<file path="src/rtl/orcastra_target.sv">
// Orcastra link target: decodes bit-serial frames into one MAC register access.
// Optional address range check is enabled with `define PC_ADDR_CHECK_EN.
module orcastra_target #(
    parameter int                ADDR_W   = 18,
    parameter int                DATA_W   = 8,
    parameter int                TIMEOUT  = 255,
    parameter logic [ADDR_W-1:0] MAX_ADDR = 18'h003FF
) (
    input  logic              hclk,
    input  logic              reset,
    input  logic              PC_Clk,
    input  logic              PC_Data_In,
    input  logic              PC_Ready,
    input  logic              PC_Reset,
    output logic              PC_Data_Out,
    output logic              PC_Ack,
    output logic              PC_Error,
    output logic [ADDR_W-1:0] reg_addr,
    output logic [DATA_W-1:0] reg_wdata,
    output logic              reg_wr,
    output logic              reg_rd,
    input  logic [DATA_W-1:0] reg_rdata,
    input  logic              reg_ack
);

    localparam int SH_W = ADDR_W + DATA_W;
    localparam int TO_W = $clog2(TIMEOUT + 1);

    typedef enum logic [2:0] {
        S_IDLE,
        S_DECODE,
        S_BUS_WR,
        S_BUS_RD,
        S_DONE
    } state_t;

    // Bit order in the synchroniser: {PC_Reset, PC_Ready, PC_Data_In, PC_Clk}
    logic [3:0]        sync1_q;
    logic [3:0]        sync2_q;
    logic              clk_prev_q;
    logic              rdy_prev_q;

    state_t            state_q,  state_d;
    logic [5:0]        bitcnt_q, bitcnt_d;
    logic [SH_W-1:0]   sh_q,     sh_d;
    logic [DATA_W-1:0] out_sh_q, out_sh_d;
    logic [TO_W-1:0]   tcnt_q,   tcnt_d;
    logic              ack_q,    ack_d;
    logic              err_q,    err_d;
    logic [ADDR_W-1:0] addr_q,   addr_d;
    logic [DATA_W-1:0] wdata_q,  wdata_d;

    logic clk_s, din_s, rdy_s, link_en;
    logic clk_rise, rdy_rise, rdy_fall, rx_shift;
    logic addr_ok, is_wr, is_rd, to_hit;

    assign clk_s    = sync2_q[0];
    assign din_s    = sync2_q[1];
    assign rdy_s    = sync2_q[2];
    assign link_en  = sync2_q[3];
    assign clk_rise = clk_s & ~clk_prev_q;
    assign rdy_rise = rdy_s & ~rdy_prev_q;
    assign rdy_fall = ~rdy_s & rdy_prev_q;
    assign rx_shift = clk_rise & ~rdy_s;

`ifdef PC_ADDR_CHECK_EN
    assign addr_ok = (sh_q[ADDR_W-1:0] <= MAX_ADDR);
`else
    logic max_addr_unused;
    assign max_addr_unused = |MAX_ADDR;
    assign addr_ok = 1'b1;
`endif

    assign is_wr  = (bitcnt_q == 6'(SH_W)) && addr_ok;
    assign is_rd  = (bitcnt_q == 6'(ADDR_W)) && addr_ok;
    assign to_hit = (tcnt_q == TO_W'(TIMEOUT - 1));

    always_comb begin
        state_d  = state_q;
        bitcnt_d = bitcnt_q;
        sh_d     = sh_q;
        out_sh_d = out_sh_q;
        tcnt_d   = tcnt_q;
        ack_d    = ack_q;
        err_d    = err_q;
        addr_d   = addr_q;
        wdata_d  = wdata_q;

        if (!link_en) begin
            state_d  = S_IDLE;
            bitcnt_d = '0;
            sh_d     = '0;
            out_sh_d = '0;
            tcnt_d   = '0;
            ack_d    = 1'b0;
            err_d    = 1'b0;
        end else begin
            if (rx_shift) begin
                sh_d     = {sh_q[SH_W-2:0], din_s};
                out_sh_d = {out_sh_q[DATA_W-2:0], 1'b0};
                if (bitcnt_q != 6'h3F) begin
                    bitcnt_d = bitcnt_q + 6'd1;
                end
            end
            if (rdy_fall) begin
                bitcnt_d = '0;
            end

            unique case (state_q)
                S_IDLE: begin
                    // First data clock of the next exchange retires the status
                    if (rx_shift) begin
                        ack_d = 1'b0;
                        err_d = 1'b0;
                    end
                    if (rdy_rise) begin
                        state_d = S_DECODE;
                    end
                end
                S_DECODE: begin
                    addr_d  = sh_q[ADDR_W-1:0];
                    wdata_d = sh_q[SH_W-1:ADDR_W];
                    tcnt_d  = '0;
                    unique case (1'b1)
                        is_wr:   state_d = S_BUS_WR;
                        is_rd:   state_d = S_BUS_RD;
                        default: begin
                            ack_d   = 1'b1;
                            err_d   = 1'b1;
                            state_d = S_DONE;
                        end
                    endcase
                end
                S_BUS_WR: begin
                    if (reg_ack) begin
                        ack_d   = 1'b1;
                        err_d   = 1'b0;
                        state_d = S_DONE;
                    end else if (to_hit) begin
                        ack_d   = 1'b1;
                        err_d   = 1'b1;
                        state_d = S_DONE;
                    end else begin
                        tcnt_d = tcnt_q + TO_W'(1);
                    end
                end
                S_BUS_RD: begin
                    if (reg_ack) begin
                        out_sh_d = reg_rdata;
                        ack_d    = 1'b1;
                        err_d    = 1'b0;
                        state_d  = S_DONE;
                    end else if (to_hit) begin
                        out_sh_d = '0;
                        ack_d    = 1'b1;
                        err_d    = 1'b1;
                        state_d  = S_DONE;
                    end else begin
                        tcnt_d = tcnt_q + TO_W'(1);
                    end
                end
                S_DONE: begin
                    if (rdy_fall) begin
                        state_d = S_IDLE;
                    end
                end
                default: state_d = S_IDLE;
            endcase
        end
    end

    always_ff @(posedge hclk) begin
        if (reset) begin
            sync1_q    <= '0;
            sync2_q    <= '0;
            clk_prev_q <= 1'b0;
            rdy_prev_q <= 1'b0;
            state_q    <= S_IDLE;
            bitcnt_q   <= '0;
            sh_q       <= '0;
            out_sh_q   <= '0;
            tcnt_q     <= '0;
            ack_q      <= 1'b0;
            err_q      <= 1'b0;
            addr_q     <= '0;
            wdata_q    <= '0;
        end else begin
            sync1_q    <= {PC_Reset, PC_Ready, PC_Data_In, PC_Clk};
            sync2_q    <= sync1_q;
            clk_prev_q <= clk_s;
            rdy_prev_q <= rdy_s;
            state_q    <= state_d;
            bitcnt_q   <= bitcnt_d;
            sh_q       <= sh_d;
            out_sh_q   <= out_sh_d;
            tcnt_q     <= tcnt_d;
            ack_q      <= ack_d;
            err_q      <= err_d;
            addr_q     <= addr_d;
            wdata_q    <= wdata_d;
        end
    end

    assign PC_Data_Out = out_sh_q[DATA_W-1];
    assign PC_Ack      = ack_q;
    assign PC_Error    = err_q;
    assign reg_addr    = addr_q;
    assign reg_wdata   = wdata_q;
    assign reg_wr      = (state_q == S_BUS_WR);
    assign reg_rd      = (state_q == S_BUS_RD);

endmodule

</file>
<file path="config.mk">
export PLATFORM = asap7
export DESIGN_NAME = orcastra_target
export DESIGN_NICKNAME = d
export VERILOG_FILES = /design/src/rtl/orcastra_target.sv
export SDC_FILE = /design/constraint.sdc
export NUM_CORES = 1
export LEC_CHECK = 0
export BUFFER_PORTS_ARGS = -buffer_cell BUFx2_ASAP7_75t_R
export CORE_UTILIZATION = 30
export CORNER = BC
export CTS_BUF_LIST = BUFx4_ASAP7_75t_R BUFx8_ASAP7_75t_R
export CTS_CLUSTER_DIAMETER = 20
export DETAILED_ROUTE_END_ITERATION = 10
export PLACE_DENSITY = 0.56
export SETUP_SLACK_MARGIN = 10.0
export SYNTH_ARGS = -nofsm -noshare
export SYNTH_HDL_FRONTEND = slang
export SYNTH_SLANG_ARGS = --single-unit
</file>
<file path="constraint.sdc">
# times in ps, capacitances in fF
create_clock -name hclk -period 190 [get_ports hclk]
set_input_delay 19 -clock hclk [delete_from_list [all_inputs] [get_ports hclk]]
set_output_delay 19 -clock hclk [all_outputs]
set_load 1 [all_outputs]
</file>
<file path="asap7_excerpts/config.mk">
# From asap7/config.mk (excerpt)
# A value set with ?= is a default, which the design's own settings replace.
export DONT_USE_CELLS          = *x1p*_ASAP7* *xp*_ASAP7*
export DONT_USE_CELLS          += SDF* ICG*
export IO_PLACER_H             ?= M4
export IO_PLACER_V             ?= M5
export MIN_ROUTING_LAYER       ?= M2
export MIN_CLK_ROUTING_LAYER   ?= M4
export MAX_ROUTING_LAYER       ?= M7
</file>
<file path="asap7_excerpts/tech.lef">
# From asap7/lef/asap7_tech_1x_201209.lef (excerpt)
LAYER M1
  TYPE ROUTING ;
  DIRECTION VERTICAL ;
  PITCH 0.036 ;
  WIDTH 0.018 ;
END M1
LAYER M2
  TYPE ROUTING ;
  DIRECTION HORIZONTAL ;
  WIDTH 0.018 ;
  PITCH 0.045 0.036 ;
END M2
LAYER M3
  TYPE ROUTING ;
  DIRECTION VERTICAL ;
  PITCH 0.036 ;
  WIDTH 0.018 ;
END M3
LAYER M4
  TYPE ROUTING ;
  DIRECTION HORIZONTAL ;
  PITCH 0.048 ;
  WIDTH 0.024 ;
END M4
LAYER M5
  TYPE ROUTING ;
  DIRECTION VERTICAL ;
  PITCH 0.048 ;
  WIDTH 0.024 ;
END M5
LAYER M6
  TYPE ROUTING ;
  DIRECTION HORIZONTAL ;
  PITCH 0.064 ;
  WIDTH 0.032 ;
END M6
LAYER M7
  TYPE ROUTING ;
  DIRECTION VERTICAL ;
  PITCH 0.064 ;
  WIDTH 0.032 ;
  TYPE ROUTING ;
  DIRECTION VERTICAL ;
END M7
# From asap7/lef/asap7sc7p5t_28_R_1x_220121a.lef (excerpt)
SITE asap7sc7p5t
  CLASS CORE ;
  SIZE 0.054 BY 0.270 ;
END asap7sc7p5t
</file>
<file path="asap7_excerpts/setRC.tcl">
# From asap7/setRC.tcl (excerpt)
# Resistance in kohm and capacitance in fF, per um of wire. Final timing uses extracted values instead.
set_layer_rc -layer M2 -resistance 4.62311E-02 -capacitance 1.84542E-01
set_layer_rc -layer M3 -resistance 3.63251E-02 -capacitance 1.53955E-01
set_layer_rc -layer M4 -resistance 2.03083E-02 -capacitance 1.89434E-01
set_layer_rc -layer M5 -resistance 1.93005E-02 -capacitance 1.71593E-01
set_layer_rc -layer M6 -resistance 1.18619E-02 -capacitance 1.76146E-01
set_layer_rc -layer M7 -resistance 1.25311E-02 -capacitance 1.47030E-01
set_wire_rc -signal -resistance 3.23151E-02 -capacitance 1.73323E-01
set_wire_rc -clock -resistance 5.13971E-02 -capacitance 1.44549E-01
</file>
<file path="asap7_excerpts/cells.lib">
/* Parts of the Liberty data used for synthesis and timing (excerpt, values as in the source). It
   holds, for a selection of cell families, the type with the most total area after synthesis of the
   first run. Some cells of the worst setup path after synthesis of the first run are included. Some
   of that path's arcs have their delay table, with only the index points near the path's slews and
   loads. Of an arc's conditions, only those that set its delay on the path are kept. All files have
   the units and conditions of the first. Other cells, attributes and tables are omitted. */
/* asap7/lib/NLDM/asap7sc7p5t_AO_RVT_FF_nldm_211120.lib.gz */
library (asap7sc7p5t_AO_RVT_FF_nldm_211120) {
  delay_model : table_lookup;
  capacitive_load_unit (1,ff);
  leakage_power_unit : "1pW";
  time_unit : "1ps";
  voltage_unit : "1V";
  nom_temperature : 0;
  nom_voltage : 0.77;
  operating_conditions (PVT_0P77V_0C) {
    process : 1;
    temperature : 0;
    voltage : 0.77;
  }
  lu_table_template (delay_template_7x7_x1) {
    variable_1 : input_net_transition;
    variable_2 : total_output_net_capacitance;
  }
  cell (AO32x1_ASAP7_75t_R) {
    area : 0.11664;
    pin (Y) {
      direction : output;
      function : "(A1 * A2 * A3) + (B1 * B2)";
      max_capacitance : 46.08;
      timing () {
        related_pin : "B2";
        timing_sense : positive_unate;
        timing_type : combinational;
        when : "(A1 * A2 * !A3 * B1)";
        cell_rise (delay_template_7x7_x1) {
          index_1 ("5, 10, 20");
          index_2 ("0.72, 1.44, 2.88");
          values ( \
            "16.6578, 19.4343, 24.0798", \
            "17.5846, 20.3581, 25.0001", \
            "19.3495, 22.13, 26.7757" \
          );
        }
      }
    }
    pin (A1) {
      direction : input;
      capacitance : 0.555933;
    }
    pin (A2) {
      direction : input;
      capacitance : 0.469737;
    }
    pin (A3) {
      direction : input;
      capacitance : 0.517448;
    }
    pin (B1) {
      direction : input;
      capacitance : 0.485909;
    }
    pin (B2) {
      direction : input;
      capacitance : 0.443089;
    }
  }
}
/* asap7/lib/NLDM/asap7sc7p5t_INVBUF_RVT_FF_nldm_220122.lib.gz */
library (asap7sc7p5t_INVBUF_RVT_FF_nldm_211120) {
  cell (INVx1_ASAP7_75t_R) {
    area : 0.04374;
    leakage_power () {
      value : 32.6162;
    }
    pin (Y) {
      direction : output;
      function : "!A";
      max_capacitance : 46.08;
    }
    pin (A) {
      direction : input;
      capacitance : 0.683716;
    }
  }
}
/* asap7/lib/NLDM/asap7sc7p5t_OA_RVT_FF_nldm_211120.lib.gz */
library (asap7sc7p5t_OA_RVT_FF_nldm_211120) {
  cell (OA211x2_ASAP7_75t_R) {
    area : 0.11664;
    leakage_power () {
      value : 109.87;
    }
    pin (Y) {
      direction : output;
      function : "(A1 * B * C) + (A2 * B * C)";
      max_capacitance : 92.16;
    }
    pin (A1) {
      direction : input;
      capacitance : 0.541166;
    }
    pin (A2) {
      direction : input;
      capacitance : 0.570419;
    }
    pin (B) {
      direction : input;
      capacitance : 0.437017;
    }
    pin (C) {
      direction : input;
      capacitance : 0.447261;
    }
  }
}
/* asap7/lib/NLDM/asap7sc7p5t_SIMPLE_RVT_FF_nldm_211120.lib.gz */
library (asap7sc7p5t_SIMPLE_RVT_FF_nldm_250407) {
  lu_table_template (delay_template_7x7) {
    variable_1 : input_net_transition;
    variable_2 : total_output_net_capacitance;
  }
  cell (AND4x1_ASAP7_75t_R) {
    area : 0.10206;
    pin (Y) {
      direction : output;
      function : "(A * B * C * D)";
      max_capacitance : 46.08;
      timing () {
        related_pin : "C";
        timing_sense : positive_unate;
        timing_type : combinational;
        cell_rise (delay_template_7x7) {
          index_1 ("20, 40");
          index_2 ("0.72, 1.44");
          values ( \
            "23.4164, 26.2972", \
            "25.615, 28.5882" \
          );
        }
      }
    }
    pin (A) {
      direction : input;
      capacitance : 0.65759;
    }
    pin (B) {
      direction : input;
      capacitance : 0.613859;
    }
    pin (C) {
      direction : input;
      capacitance : 0.612111;
    }
    pin (D) {
      direction : input;
      capacitance : 0.630056;
    }
  }
  cell (NAND2x1_ASAP7_75t_R) {
    area : 0.08748;
    cell_leakage_power : 73.0228;
    leakage_power () {
      value : 73.0228;
    }
    pin (Y) {
      direction : output;
      function : "(!A) + (!B)";
      max_capacitance : 46.08;
      timing () {
        related_pin : "A";
        timing_sense : negative_unate;
        timing_type : combinational;
        cell_rise (delay_template_7x7) {
          index_1 ("10, 20, 40");
          index_2 ("2.88, 5.76");
          values ( \
            "15.3268, 23.0008", \
            "18.764, 26.4519", \
            "24.8797, 33.49" \
          );
        }
      }
    }
    pin (A) {
      direction : input;
      capacitance : 1.07898;
    }
    pin (B) {
      direction : input;
      capacitance : 1.08055;
    }
  }
  cell (OR2x2_ASAP7_75t_R) {
    area : 0.08748;
    cell_leakage_power : 106.799;
    leakage_power () {
      value : 106.799;
    }
    pin (Y) {
      direction : output;
      function : "(A) + (B)";
      max_capacitance : 92.16;
    }
    pin (A) {
      direction : input;
      capacitance : 0.574119;
    }
    pin (B) {
      direction : input;
      capacitance : 0.572042;
    }
  }
  cell (OR4x1_ASAP7_75t_R) {
    area : 0.10206;
    pin (Y) {
      direction : output;
      function : "(A) + (B) + (C) + (D)";
      max_capacitance : 46.08;
      timing () {
        related_pin : "C";
        timing_sense : positive_unate;
        timing_type : combinational;
        cell_fall (delay_template_7x7) {
          index_1 ("10, 20, 40");
          index_2 ("0.72, 1.44");
          values ( \
            "25.9044, 28.7735", \
            "27.6714, 30.5369", \
            "30.6466, 33.6204" \
          );
        }
      }
    }
    pin (A) {
      direction : input;
      capacitance : 0.65693;
    }
    pin (B) {
      direction : input;
      capacitance : 0.613645;
    }
    pin (C) {
      direction : input;
      capacitance : 0.612334;
    }
    pin (D) {
      direction : input;
      capacitance : 0.630443;
    }
  }
  cell (OR5x2_ASAP7_75t_R) {
    area : 0.13122;
    pin (Y) {
      direction : output;
      function : "(A) + (B) + (C) + (D) + (E)";
      max_capacitance : 92.16;
      timing () {
        related_pin : "E";
        timing_sense : positive_unate;
        timing_type : combinational;
        cell_fall (delay_template_7x7) {
          index_1 ("5, 10");
          index_2 ("2.88, 5.76");
          values ( \
            "42.3403, 48.0643", \
            "43.2119, 48.9314" \
          );
        }
      }
    }
    pin (A) {
      direction : input;
      capacitance : 0.567263;
    }
    pin (B) {
      direction : input;
      capacitance : 0.522543;
    }
    pin (C) {
      direction : input;
      capacitance : 0.520554;
    }
    pin (D) {
      direction : input;
      capacitance : 0.52043;
    }
    pin (E) {
      direction : input;
      capacitance : 0.562403;
    }
  }
}
/* asap7/lib/NLDM/asap7sc7p5t_SEQ_RVT_FF_nldm_220123.lib */
library (asap7sc7p5t_SEQ_RVT_FF_nldm_220123) {
  lu_table_template (delay_template_7x7) {
    variable_1 : input_net_transition;
    variable_2 : total_output_net_capacitance;
  }
  cell (DFFHQNx1_ASAP7_75t_R) {
    area : 0.2916;
    leakage_power () {
      value : 150.698;
    }
    pin (QN) {
      direction : output;
      function : "IQN";
      max_capacitance : 46.08;
      timing () {
        related_pin : "CLK";
        timing_sense : non_unate;
        timing_type : rising_edge;
        cell_fall (delay_template_7x7) {
          index_1 ("5, 10");
          index_2 ("2.88, 5.76");
          values ( \
            "41.5655, 50.4255", \
            "43.095, 51.954" \
          );
        }
      }
    }
    pin (CLK) {
      direction : input;
      capacitance : 0.52201;
    }
    pin (D) {
      direction : input;
      capacitance : 0.62135;
    }
    ff (IQN,IQNN) {
      clocked_on : "CLK";
      next_state : "!D";
    }
  }
}
</file>
### Word level (Yosys, flattened, before mapping)

Index checks and enable logic that the tools add are counted.

| storage, ports and cells | value |
|---|---|
| logic and storage cells | 70 |
| flip-flop bits (word level) | 89 |
| output and inout port bits | 31 |
| input bits | 15 |

| operators by class | value |
|---|---|
| add/sub/neg operators | 2 |
| reduce and logical (&&, ||, !) cells | 12 |
| bitwise logic cells | 8 |
| equality and inequality tests | 15 |
| muxes and demuxes | 20 |

Operator list:

| kind | count |
|---|---|
| two-way mux 8 bit | 6 |
| one-hot mux 8 bit (2 select lines) | 1 |
| == test 6 x 5 -> 1 bit, second input constant | 2 |
| two-way mux 3 bit | 4 |
| != test 2 bit, second input constant | 6 |
| one-hot mux 3 bit (4 select lines) | 1 |
| adder 8 x 1 -> 8 bit, second input constant | 1 |
| == test 8 bit, second input constant | 1 |
| adder 6 x 1 -> 6 bit, second input constant | 1 |
| == test 3 x 2 -> 1 bit, second input constant | 2 |
| != test 6 bit, second input constant | 1 |
| one-hot mux 1 bit (3 select lines) | 2 |
| one-hot mux 3 bit (2 select lines) | 1 |
| AND reduction 3 bit | 2 |
| OR reduction 2 bit | 3 |
| two-way mux 1 bit | 5 |
| AND 1 bit | 4 |
| NOT 1 bit | 4 |
| AND reduction 2 bit | 2 |
| AND reduction 4 bit | 1 |
| == test 3 x 1 -> 1 bit, second input constant | 1 |
| == test 3 bit, second input constant | 1 |
| zero test 3 bit | 1 |
| != test 3 x 1 -> 1 bit, second input constant | 1 |
| other kinds (3) | 3 |

### Logic depth before layout (Yosys ltp)

Gate-level depths: netlist of the first run.

| logic depth | value |
|---|---|
| word-level depth | 7 |
| mapped depth | 7 |
| gate-level depth less buffers | 6 |

### Least setup slack after synthesis of the first run

No wires, ideal clock.

| timing path | value |
|---|---|
| path type | reg2reg |
| start | register tcnt_q[5] |
| end | register err_q (netlist: PC_Error) |
| required time | 174.6 ps |
| path buffers | 0 |
| stages on the path, launching flop included | 6 |
| library setup time | 15.4 ps |
| clock period less this slack | 200.1 ps |
| slack | -10.1 ps |
| arrival | 184.7 ps |
| cells stage by stage | DFFHQNx1 -> OR4x1 -> OR5x2 -> NAND2x1 -> AND4x1 -> AO32x1 |

| on the way | value |
|---|---|
| cells in the longest elaborated chain, start to end | 3 |

Ends and longest elaborated chain:

| item | line | RTL |
|---|---|---|
| start: declaration | 47 | `logic [TO_W-1:0] tcnt_q, tcnt_d;` |
| start signal: assignment | 196 | `tcnt_q <= tcnt_d;` |
| == test 8 bit | 76 | `assign to_hit = (tcnt_q == TO_W'(TIMEOUT - 1));` |
| != test 3 x 1 -> 1 bit (no line) | -- |  |
| AND reduction 4 bit (no line) | -- |  |
| end signal: assignment | 198 | `err_q <= err_d;` |
| end: declaration | 49 | `logic err_q, err_d;` |

Every way passes these cells.
A chain may end at the register's enable or synchronous reset.

### Final worst setup path of the first run

| timing path | value |
|---|---|
| start | register tcnt_q[3] |
| end | register err_q (netlist: PC_Error) |

The elaborated chain is that of the path after synthesis.

### The excerpt's cells in the synthesized netlist of the first run

Instances and area:

| library cell | count | area of all instances (µm²) |
|---|---|---|
| DFFHQNx1 | 89 | 25.952 |
| OA211x2 | 57 | 6.648 |
| NAND2x1 | 55 | 4.811 |
| INVx1 | 76 | 3.324 |
| OR2x2 | 22 | 1.925 |
| AO32x1 | 9 | 1.050 |
| OR4x1 | 5 | 0.510 |
| AND4x1 | 4 | 0.408 |
| OR5x2 | 1 | 0.131 |
| types not in the excerpt (16) | 104 | 9.623 |
| all cells | 422 | 54.383 |

### Slew, load and delay along the worst setup path after synthesis of the first run

No wires, ideal clock.

| start of the path | value |
|---|---|
| path type | reg2reg |
| launch clock arrival | 0.0 ps |

Arc by arc:

| library cell | arc | edge in and out | slew at the input (ps) | fanout | output load (fF) | cell delay (ps) |
|---|---|---|---|---|---|---|
| DFFHQNx1 | CLK->QN | rise->fall | 0.0 | 5 | 3.80 | 42.9 |
| OR4x1 | C->Y | fall->fall | 29.1 | 1 | 0.56 | 28.4 |
| OR5x2 | E->Y | fall->fall | 9.4 | 6 | 5.23 | 47.8 |
| NAND2x1 | A->Y | fall->rise | 24.3 | 5 | 3.64 | 22.2 |
| AND4x1 | C->Y | rise->rise | 29.4 | 2 | 1.07 | 25.9 |
| AO32x1 | B2->Y | rise->rise | 12.8 | 1 | 0.62 | 17.7 |

| at the end point | value |
|---|---|
| arrival | 184.7 ps |
| required time | 174.6 ps |
| slack | -10.1 ps |

==> impl_metrics.json, run 1 <==
{
  "cts.sinks": 89,
  "max-cap-violations": 0,
  "diodes": 0,
  "cp_common_cell": "OR4x1",
  "drtIter0Drc": 129,
  "cts_max_level": 3,
  "nFillCells": 873,
  "wl_m2_um": 397,
  "fmax_ghz": 5.37,
  "crit_path_end_kind": "flip-flop",
  "dpl.hpwl_um": 654,
  "cts_made_buffers": 9,
  "syn_inst": 422,
  "yosys.area.top_type_share": 0.477,
  "syn2layout_area_growth_pct": 19.4,
  "synthesis.nets": 437,
  "async_flop_share": 0,
  "worst_pin_slew_ps": 47.8,
  "drive_gt1_frac": 0.452,
  "synthTopCellsByArea": "DFFHQNx1 (48%), OA211x2 (12%), NAND2x1 (8.8%), INVx1 (6.1%), OR2x2 (3.5%)",
  "ys.flop_type": "DFFHQNx1",
  "syn_avg_cell_area_um2": 0.129,
  "clkSlewWorstSetupHoldPaths_ps": 21,
  "ys_seq_elements": 89,
  "gp_congestion": 0.536,
  "m4_length_um": 46,
  "num_vias": 3617,
  "grt_pass1_vias": 3499,
  "crit_slowest_cell": "OR5x2",
  "status": "completed",
  "required_ps": 239,
  "cp.arrival_ps": 235,
  "insertion_delay_ps": 49,
  "rsz0062_at_grt": "yes",
  "fin_crit_ps": 186,
  "yosys_warnings": 1,
  "crit_chain": "OR4x1 > OR5x2 > AND2x4 > OR4x1 > AO32x1",
  "finalNetCount": 519,
  "wl_m3_um": 442,
  "die-height_um": 15.5,
  "grt_overflow": 0,
  "drc": 0,
  "finish.utilization": 0.367,
  "power.total_mw": 1.19,
  "setup_viol": 0,
  "drt_wl_total_um": 933,
  "period_share": 0.981,
  "root_buffer": "BUFx4",
  "critPathMaxFanout": 6,
  "ys_seq_area_frac": 0.477,
  "grt_max_degree": 35,
  "gr-usage-all-layers": 0.0487,
  "clockBufferDepth": 2,
  "synth.most_common_cell": "DFFHQNx1",
  "grt_pass1_wl_um": 1530,
  "dr.pass1.iters": 4,
  "netlist_area_um2": 54.4,
  "wl_per_cell_um": 1.54,
  "power_density_mw_per_mm2": 18300,
  "max_stage_delay_ps": 44,
  "critPathKind": "flip-flop to flip-flop",
  "crit_path_start_kind": "flip-flop",
  "dieArea_um2": 239,
  "portBuffers": 45,
  "final.setup_skew_ps": 3.78,
  "final_max_slew_viol_count": 0,
  "relSlewSlack": 0.851,
  "rows": 49,
  "hold_viol_final": 0,
  "hold_class": "input pin to flip-flop",
  "peakVddDrop_uv": 4210,
  "dieWidth_um": 15.5,
  "p_leak_nw": 44.9,
  "pin_count": 46,
  "avgViaCountPerCell": 5.96,
  "ant_nets": 0,
  "core_area_um2": 177,
  "start_util": 0.307,
  "yosys-top-cells-count": "DFFHQNx1 (89), INVx1 (76), OA211x2 (57), NAND2x1 (55)",
  "cts_tree": "done",
  "synth_cell_type_count": 25,
  "synth_area_leader_cell": "DFFHQNx1"
}
## flip-flops by register name (all words and copies together), names as in the netlist
register and count:
sh_q 26, reg_addr 18, sync2_q 4, reg_wdata 8, rdy_prev_q 1, clk_prev_q 1, out_sh_q 8, state_q 3
PC_Error 1, sync1_q 4, PC_Ack 1, tcnt_q 8, bitcnt_q 6
## through the flow
stage / cells / TNS (ps) / hold slack, ps / area (um2) / setup WS, ps
finish: 607 / 0 / 2.94 / 65.0 / 3.65
global route: 607 / 0 / 0.388 / 65.0 / 2.17
CTS: 602 / 0 / 0.586 / 64.5 / 5.34
detailed placement: 566 / 0 / 32.9 / 61.2 / 1.90
global placement: 566 / 0 / 33.1 / 61.2 / 4.64
floorplan: 422 / -2.30 / 21.2 / 54.5 / -2.30
## cell usage in the layout, fill, tap and decap left out, types with 2 or more instances in the layout
cell	netlist	routed
NOR2x1	12	11
OA211x2	57	57
OR2x2	22	22
OR4x1	5	5
AND4x1	4	4
AOI21x1	2	2
BUFx6f	0	2
INVx1	76	75
AO32x1	9	9
AND2x2	21	21
BUFx4	0	10
OA21x2	6	6
AND3x2	0	2
XNOR2x2	4	4
OR5x1	2	2
AND3x1	12	10
BUFx2	22	67
INVx2	0	2
INVx5	0	2
OAI21x1	4	4
NAND2x1	55	54
OR3x1	9	8
BUFx3	0	24
AO21x1	5	4
DFFHQNx1	89	88
## layout make-up
type	instances	area, um2	share of cell area
flip-flops and latches	89	26.0	0.400
inverters	76	3.34	0.0514
well taps	98	2.86	0.0440
repair buffers	93	7.28	0.112
clock inverters	6	0.816	0.0126
clock buffers	10	1.02	0.0157
multi-input cells	235	23.7	0.365
## path summary, 6_finish.rpt
check | slack (ps) | startpoint | cells past startpoint | endpoint
hold reg to reg | 33 | sync1_q[3]$_SDFF_PP0_ | 1 | sync2_q[3]$_SDFF_PP0_
setup reg to reg | 4 | tcnt_q[3]$_SDFFE_PP0P_ | 5 | PC_Error$_SDFFE_PP0P_
hold / removal | 3 | reset | 4 | sync2_q[3]$_SDFF_PP0_
setup / recovery | 4 | tcnt_q[3]$_SDFFE_PP0P_ | 5 | PC_Error$_SDFFE_PP0P_
## cells by family (layout without fill, tap and decap cells)
| logic type | Yosys count | count (layout) | synth area share |
|---|---|---|---|
| buf+inv | 98 | 185 | 0.0906 |
| compound gates | 84 | 84 | 0.176 |
| xor+xnor | 4 | 4 | 0.0118 |
| simple gates | 147 | 147 | 0.244 |
| flops | 89 | 89 | 0.477 |
## metal layers
layer,vias to the layer above,track usage,part of all wire
M1,1549,-,-
M2,1908,0.105,0.43
M3,116,0.0918,0.47
M4,44,0.0174,0.049
M5,0,0.0252,0.050
M6,0,0,0
M7,-,0,0
## report_power, final
| group | switching (mW) | internal [mW] | leakage, nW |
|---|---|---|---|
| Clock | 0.272 | 0.152 | 1.25 |
| Combinational | 0.0290 | 0.0289 | 29.0 |
| Sequential | 0.00344 | 0.706 | 14.7 |
| Total | 0.304 | 0.886 | 44.9 |
## critical path: cells and delay by family (launching register included)
family,cells,cell delay (ps)
flops,1,41
compound gates,1,21
simple gates,4,122
## timing repair
action,4_1_cts,5_1_grt
pin swaps,0,2
hold buffers,19,3
setup buffers,1,2
endpoints found under the hold margin,21,3
resized for setup,1,2
gates cloned,0,0
setup endpoints to repair,6,37
Power figures use the tool's default switching activity.
==> run 2, diff against run 1 <==
CORE_MARGIN = 0.75   (was default)
==> run 2 against run 1 <==
Effect of this change:
- clock skew down 0.36 ps
- first-iteration DRC count down 46%
- flip-flop and latch count unchanged
- global-route usage up 0.46 points
- final area up 2.2%
- maximum frequency down 1.2%
- critical endpoint unchanged
- largest cell class unchanged
==> impl_metrics.json, run 2 (synthesis gave the netlist of run 1 again) <==
{
  "status": "completed",
  "dieArea_um2": 224,
  "grt-busiest-layer": "M2",
  "relSlewSlack": 0.741,
  "final.setup_skew_ps": 3.42,
  "finish.utilization": 0.373,
  "finalNetCount": 531,
  "fin_area_um2": 66.4,
  "cp_common_cell": "OR4x1",
  "m3_usage": 0.100,
  "grt_overflow": 0,
  "worst_pin_slew_ps": 82.9,
  "portBuffers": 45,
  "core_area_um2": 178,
  "drt_wl_total_um": 928,
  "cts_tree": "done",
  "layout_common_cells": "DFFHQNx1 (87), INVx1 (74), BUFx2 (67)",
  "grt_pass1_wl_um": 1570,
  "start_util": 0.306,
  "drc": 0,
  "power_density_mw_per_mm2": 18100,
  "required_ps": 239,
  "die-height_um": 15.0,
  "drive_gt1_frac": 0.466,
  "cp.arrival_ps": 238,
  "cts.sinks": 89,
  "fin_hold_ws_ps": 2.99,
  "critPathTopFamily": "simple AND/OR/NAND/NOR gates",
  "drtIter0Drc": 70,
  "critical_path_buf_inv_count": 0,
  "hold_viol_final": 0,
  "hold_class": "input pin to flip-flop",
  "final_max_slew_viol_count": 0,
  "num_vias": 3669,
  "p_leak_nw": 46.9,
  "critPathKind": "flip-flop to flip-flop",
  "clkSlewWorstSetupHoldPaths_ps": 22,
  "period_share": 0.992,
  "gr-usage-all-layers": 0.0533,
  "crit_slowest_cell": "OR5x2",
  "insertion_delay_ps": 50,
  "avgViaCountPerCell": 5.93,
  "syn2layout_area_growth_pct": 22.0,
  "crit_path_start_kind": "flip-flop",
  "diodes": 0,
  "setup-tns-final_ps": 0,
  "clockBufferDepth": 2,
  "crit_path_end_kind": "flip-flop",
  "critPathMaxFanout": 6,
  "fin_crit_ps": 189,
  "pin_count": 46,
  "final_common_cell": "DFFHQNx1",
  "regMostFlops": "sh_q",
  "place_area_um2": 61.3,
  "fmax_ghz": 5.30,
  "crit_chain": "OR4x1 > OR5x2 > AND2x4 > OR4x1 > AO32x1",
  "dpl.hpwl_um": 647,
  "dieWidth_um": 15.0,
  "use_m2": 0.119,
  "peakVddDrop_uv": 3980,
  "ant_nets": 0,
  "setup_viol": 0,
  "m4_usage": 0.0168,
  "max_stage_delay_ps": 49,
  "dr.pass1.iters": 4,
  "grt_pass1_vias": 3587,
  "cts_max_level": 3,
  "root_buffer": "BUFx4",
  "wl_per_cell_um": 1.50,
  "grt_max_degree": 42,
  "cts_made_buffers": 9,
  "max-cap-violations": 0,
  "rows": 49,
  "gp_congestion": 0.536,
  "rsz0062_at_grt": "yes",
  "largest_reg_flops": 26
}
==> run 2: cell count changes in the layout (fill, tap and decap cells not counted), sizes merged <==
cell     before  now
BUF         103  114
CKINVDC       1    2
==> run 2: area by class of cell <==
class | count | area, um2
timing repair buffer | 105 | 8.47
multi-input combinational | 235 | 23.6
inverter | 76 | 3.35
sequential | 89 | 26.0
clock inverter | 7 | 1.15
clock buffer | 9 | 0.919
fill | 852 | 112
tap | 98 | 2.86
==> run 2: worst paths after layout <==
| check | startpoint | to | slack [ps] | depth (start not counted) |
|---|---|---|---|---|
| min reg2reg | sync1_q[0]$_SDFF_PP0_ | sync2_q[0]$_SDFF_PP0_ | 33 | 1 |
| max reg2reg | tcnt_q[6]$_SDFFE_PP0P_ | PC_Error$_SDFFE_PP0P_ | 1 | 5 |
| max | tcnt_q[6]$_SDFFE_PP0P_ | PC_Error$_SDFFE_PP0P_ | 1 | 5 |
| min | reg_rdata[3] | out_sh_q[3]$_SDFF_PP0_ | 3 | 4 |
==> run 2: timing repair <==
action,in CTS,in global routing
hold buffers,24,0
endpoints found under the hold margin,19,0
pin swaps,0,11
gates resized for setup,2,7
setup buffers,5,8
endpoints found under the setup margin,12,35
==> run 2: power breakdown <==
part	leakage [nW]	switching (mW)	internal, mW
combinational	30.8	0.0289	0.0294
sequential	14.7	0.00336	0.706
clock	1.28	0.285	0.146
total	46.9	0.317	0.881
==> run 2: worst min-delay path, stage by stage <==
cell,delay (ps)
BUFx2,10
BUFx2,12
AO32x1,12
AND2x2,13
==> run 2: through the flow <==
| stage | power, mW | cells | setup WS [ps] |
|---|---|---|---|
| after global routing | 1.23 | 619 | -0.815 |
| after global placement | 0.785 | 567 | 2.66 |
| after floorplan | 0.775 | 422 | -2.30 |
| after detailed placement | 0.786 | 567 | 1.39 |
| after CTS | 1.21 | 612 | 4.01 |
| final | 1.20 | 619 | 1.46 |
==> run 2: per-layer routing <==
| metal | up-vias | routed length, um |
|---|---|---|
| M1 | 1573 | - |
| M2 | 1939 | 402 |
| M3 | 115 | 439 |
| M4 | 42 | 46 |
| M5 | 0 | 39 |
| M6 | 0 | 0 |
| M7 | - | 0 |
==> run 3, diff against run 2 <==
CORE_UTILIZATION = 50   (was 30)
PLACE_DENSITY = 0.8   (was 0.56)
RECOVER_POWER = 25   (was default)
==> run 3 against run 2 <==
Effect of this change:
- combinational power fell by 5.3%
- cell count shrank 6.1%
- utilization increased by 22 points
- critical path depth stayed put
- first-iteration DRC count increased by 120%
- maximum frequency rose by 0.76%
- non-clock buffer count fell by 16
- sequential share of layout area up 1.5 points
- register-to-register slack about the same
- largest cell class unchanged
- power fell by 0.58%
==> impl_metrics.json, run 3 (synthesis gave the netlist of run 1 again) <==
{
  "status": "completed",
  "whs_endpoint": "sync1_q[1]$_SDFF_PP0_",
  "required_ps": 238,
  "regToRegSetupSlack_ps": 3,
  "fmax_ghz": 5.34,
  "max-cap-violations": 0,
  "ant_nets": 0,
  "gr-usage-all-layers": 0.0785,
  "core_area_um2": 107,
  "rows": 38,
  "dieArea_um2": 142,
  "holdPathStages": 4,
  "finish.utilization": 0.597,
  "fin_crit_ps": 187,
  "worst_pin_slew_ps": 77.6,
  "p_sw_uw": 289,
  "regMostFlops": "sh_q",
  "cts_tree": "done",
  "grt_pass1_vias": 3543,
  "syn2layout_area_growth_pct": 17.5,
  "place_ws_ps": 2.01,
  "drt_wl_total_um": 875,
  "drtIter0Drc": 153,
  "period_share": 0.985,
  "setup.worst_path.start": "tcnt_q[6]$_SDFFE_PP0P_",
  "setup_viol": 0,
  "drive_gt1_frac": 0.446,
  "clkPwrFrac": 0.358,
  "fin_hold_ws_ps": 3.37,
  "die-height_um": 11.9,
  "clockBufferDepth": 2,
  "switching_share": 0.243,
  "power_density_mw_per_mm2": 18700,
  "wl_per_cell_um": 1.51,
  "rsz0062_at_grt": "yes",
  "layout_common_cells": "DFFHQNx1 (89), INVx1 (75), BUFx2 (65)",
  "timing.final.ws_setup_ps": 2.88,
  "hold_viol_final": 0,
  "start_util": 0.509,
  "critPathKind": "flip-flop to flip-flop",
  "finalNetCount": 515,
  "clkSlewWorstSetupHoldPaths_ps": 21,
  "peakVddDrop_uv": 7470,
  "crit_path_end_kind": "flip-flop",
  "m4_length_um": 52,
  "insertion_delay_ps": 48,
  "critPathMaxFanout": 6,
  "final_max_slew_viol_count": 0,
  "wl_m2_um": 358,
  "largest_reg_flops": 26,
  "final_common_cell": "DFFHQNx1",
  "cts_made_buffers": 9,
  "avgViaCountPerCell": 6.30,
  "gp_congestion": 0.535,
  "num_vias": 3662,
  "grt_overflow": 0,
  "p_leak_nw": 44.7,
  "dieWidth_um": 11.9,
  "cts_max_level": 3,
  "portBuffers": 45,
  "grt_max_degree": 37,
  "pin_count": 46,
  "wl_m3_um": 427,
  "r2r_cells": 5,
  "crit_path_start_kind": "flip-flop",
  "root_buffer": "BUFx4",
  "pwr-share-comb": 0.046,
  "r2r-end": "PC_Error$_SDFFE_PP0P_",
  "intPower_uw": 902,
  "cp.arrival_ps": 235,
  "min_from": "PC_Data_In",
  "grt_pass1_wl_um": 1440,
  "power.total_mw": 1.19,
  "r2r-start": "tcnt_q[6]$_SDFFE_PP0P_",
  "drc": 0,
  "hold_class": "input pin to flip-flop",
  "seq_power_share": 0.596,
  "dpl.hpwl_um": 591,
  "dr.pass1.iters": 4,
  "final.setup_skew_ps": 3.29,
  "relSlewSlack": 0.757,
  "diodes": 0,
  "cts.sinks": 89
}
## run 3: cell count changes in the layout (fill, tap and decap cells not counted), sizes merged
cell | previous run | this run
BUF | 114 | 100
CKINVDC | 2 | 0
## run 3: repair_timing
item                                    in CTS  in global routing
endpoints found under the hold margin       19                  0
pin swaps                                    2                  5
endpoints found under the setup margin       8                 31
setup buffers                                2                  3
hold buffers                                20                  0
gates cloned                                 0                  0
gates resized for setup                      2                  4
## run 3: power groups by stage
stage               clock (mW)  combinational, mW  sequential [mW]
floorplan                    0             0.0368            0.738
global placement             0             0.0456            0.738
detailed placement           0             0.0460            0.738
CTS                      0.432             0.0552            0.710
global route             0.452             0.0581            0.710
finish                   0.426             0.0552            0.710
## run 3: worst max path at each step
stage,cells past startpoint,endpoint,slack [ps]
after floorplan,5,PC_Error$_SDFFE_PP0P_,-2
after global placement,5,PC_Error$_SDFFE_PP0P_,5
after detailed placement,5,PC_Error$_SDFFE_PP0P_,2
after CTS,4,reg_rd,4
after global routing,4,reg_rd,-1
final,5,PC_Error$_SDFFE_PP0P_,3
## run 3: metrics by stage
step           instance area, um2  cells  setup TNS [ps]
3_5_place_dp                 60.2    540               0
6_report                     63.9    581               0
2_1_floorplan                54.5    422           -2.30
4_1_cts                      63.5    578               0
3_3_place_gp                 60.2    540               0
5_1_grt                      63.9    581           -1.15
## run 3: area by class of cell
type	instances	area (um2)
inverter	76	3.34
fill	539	43.1
sequential	89	26.0
timing repair buffer	89	7.01
tap	76	2.22
multi-input combinational	235	23.7
clock inverter	5	0.481
clock buffer	11	1.20
## run 3: worst max-delay path, cell delays in order (launching register included)
cell	delay, ps
DFFHQNx1	40
OR4x1	28
OR5x2	44
AND2x4	23
OR4x1	29
AO32x1	21
## run 3: layer usage
layer	track usage	share of wire	up-vias
M7	0	0	-
M6	0	0	0
M5	0.0310	0.041	0
M4	0.0239	0.059	40
M3	0.156	0.49	143
M2	0.174	0.41	1938
M1	-	-	1541
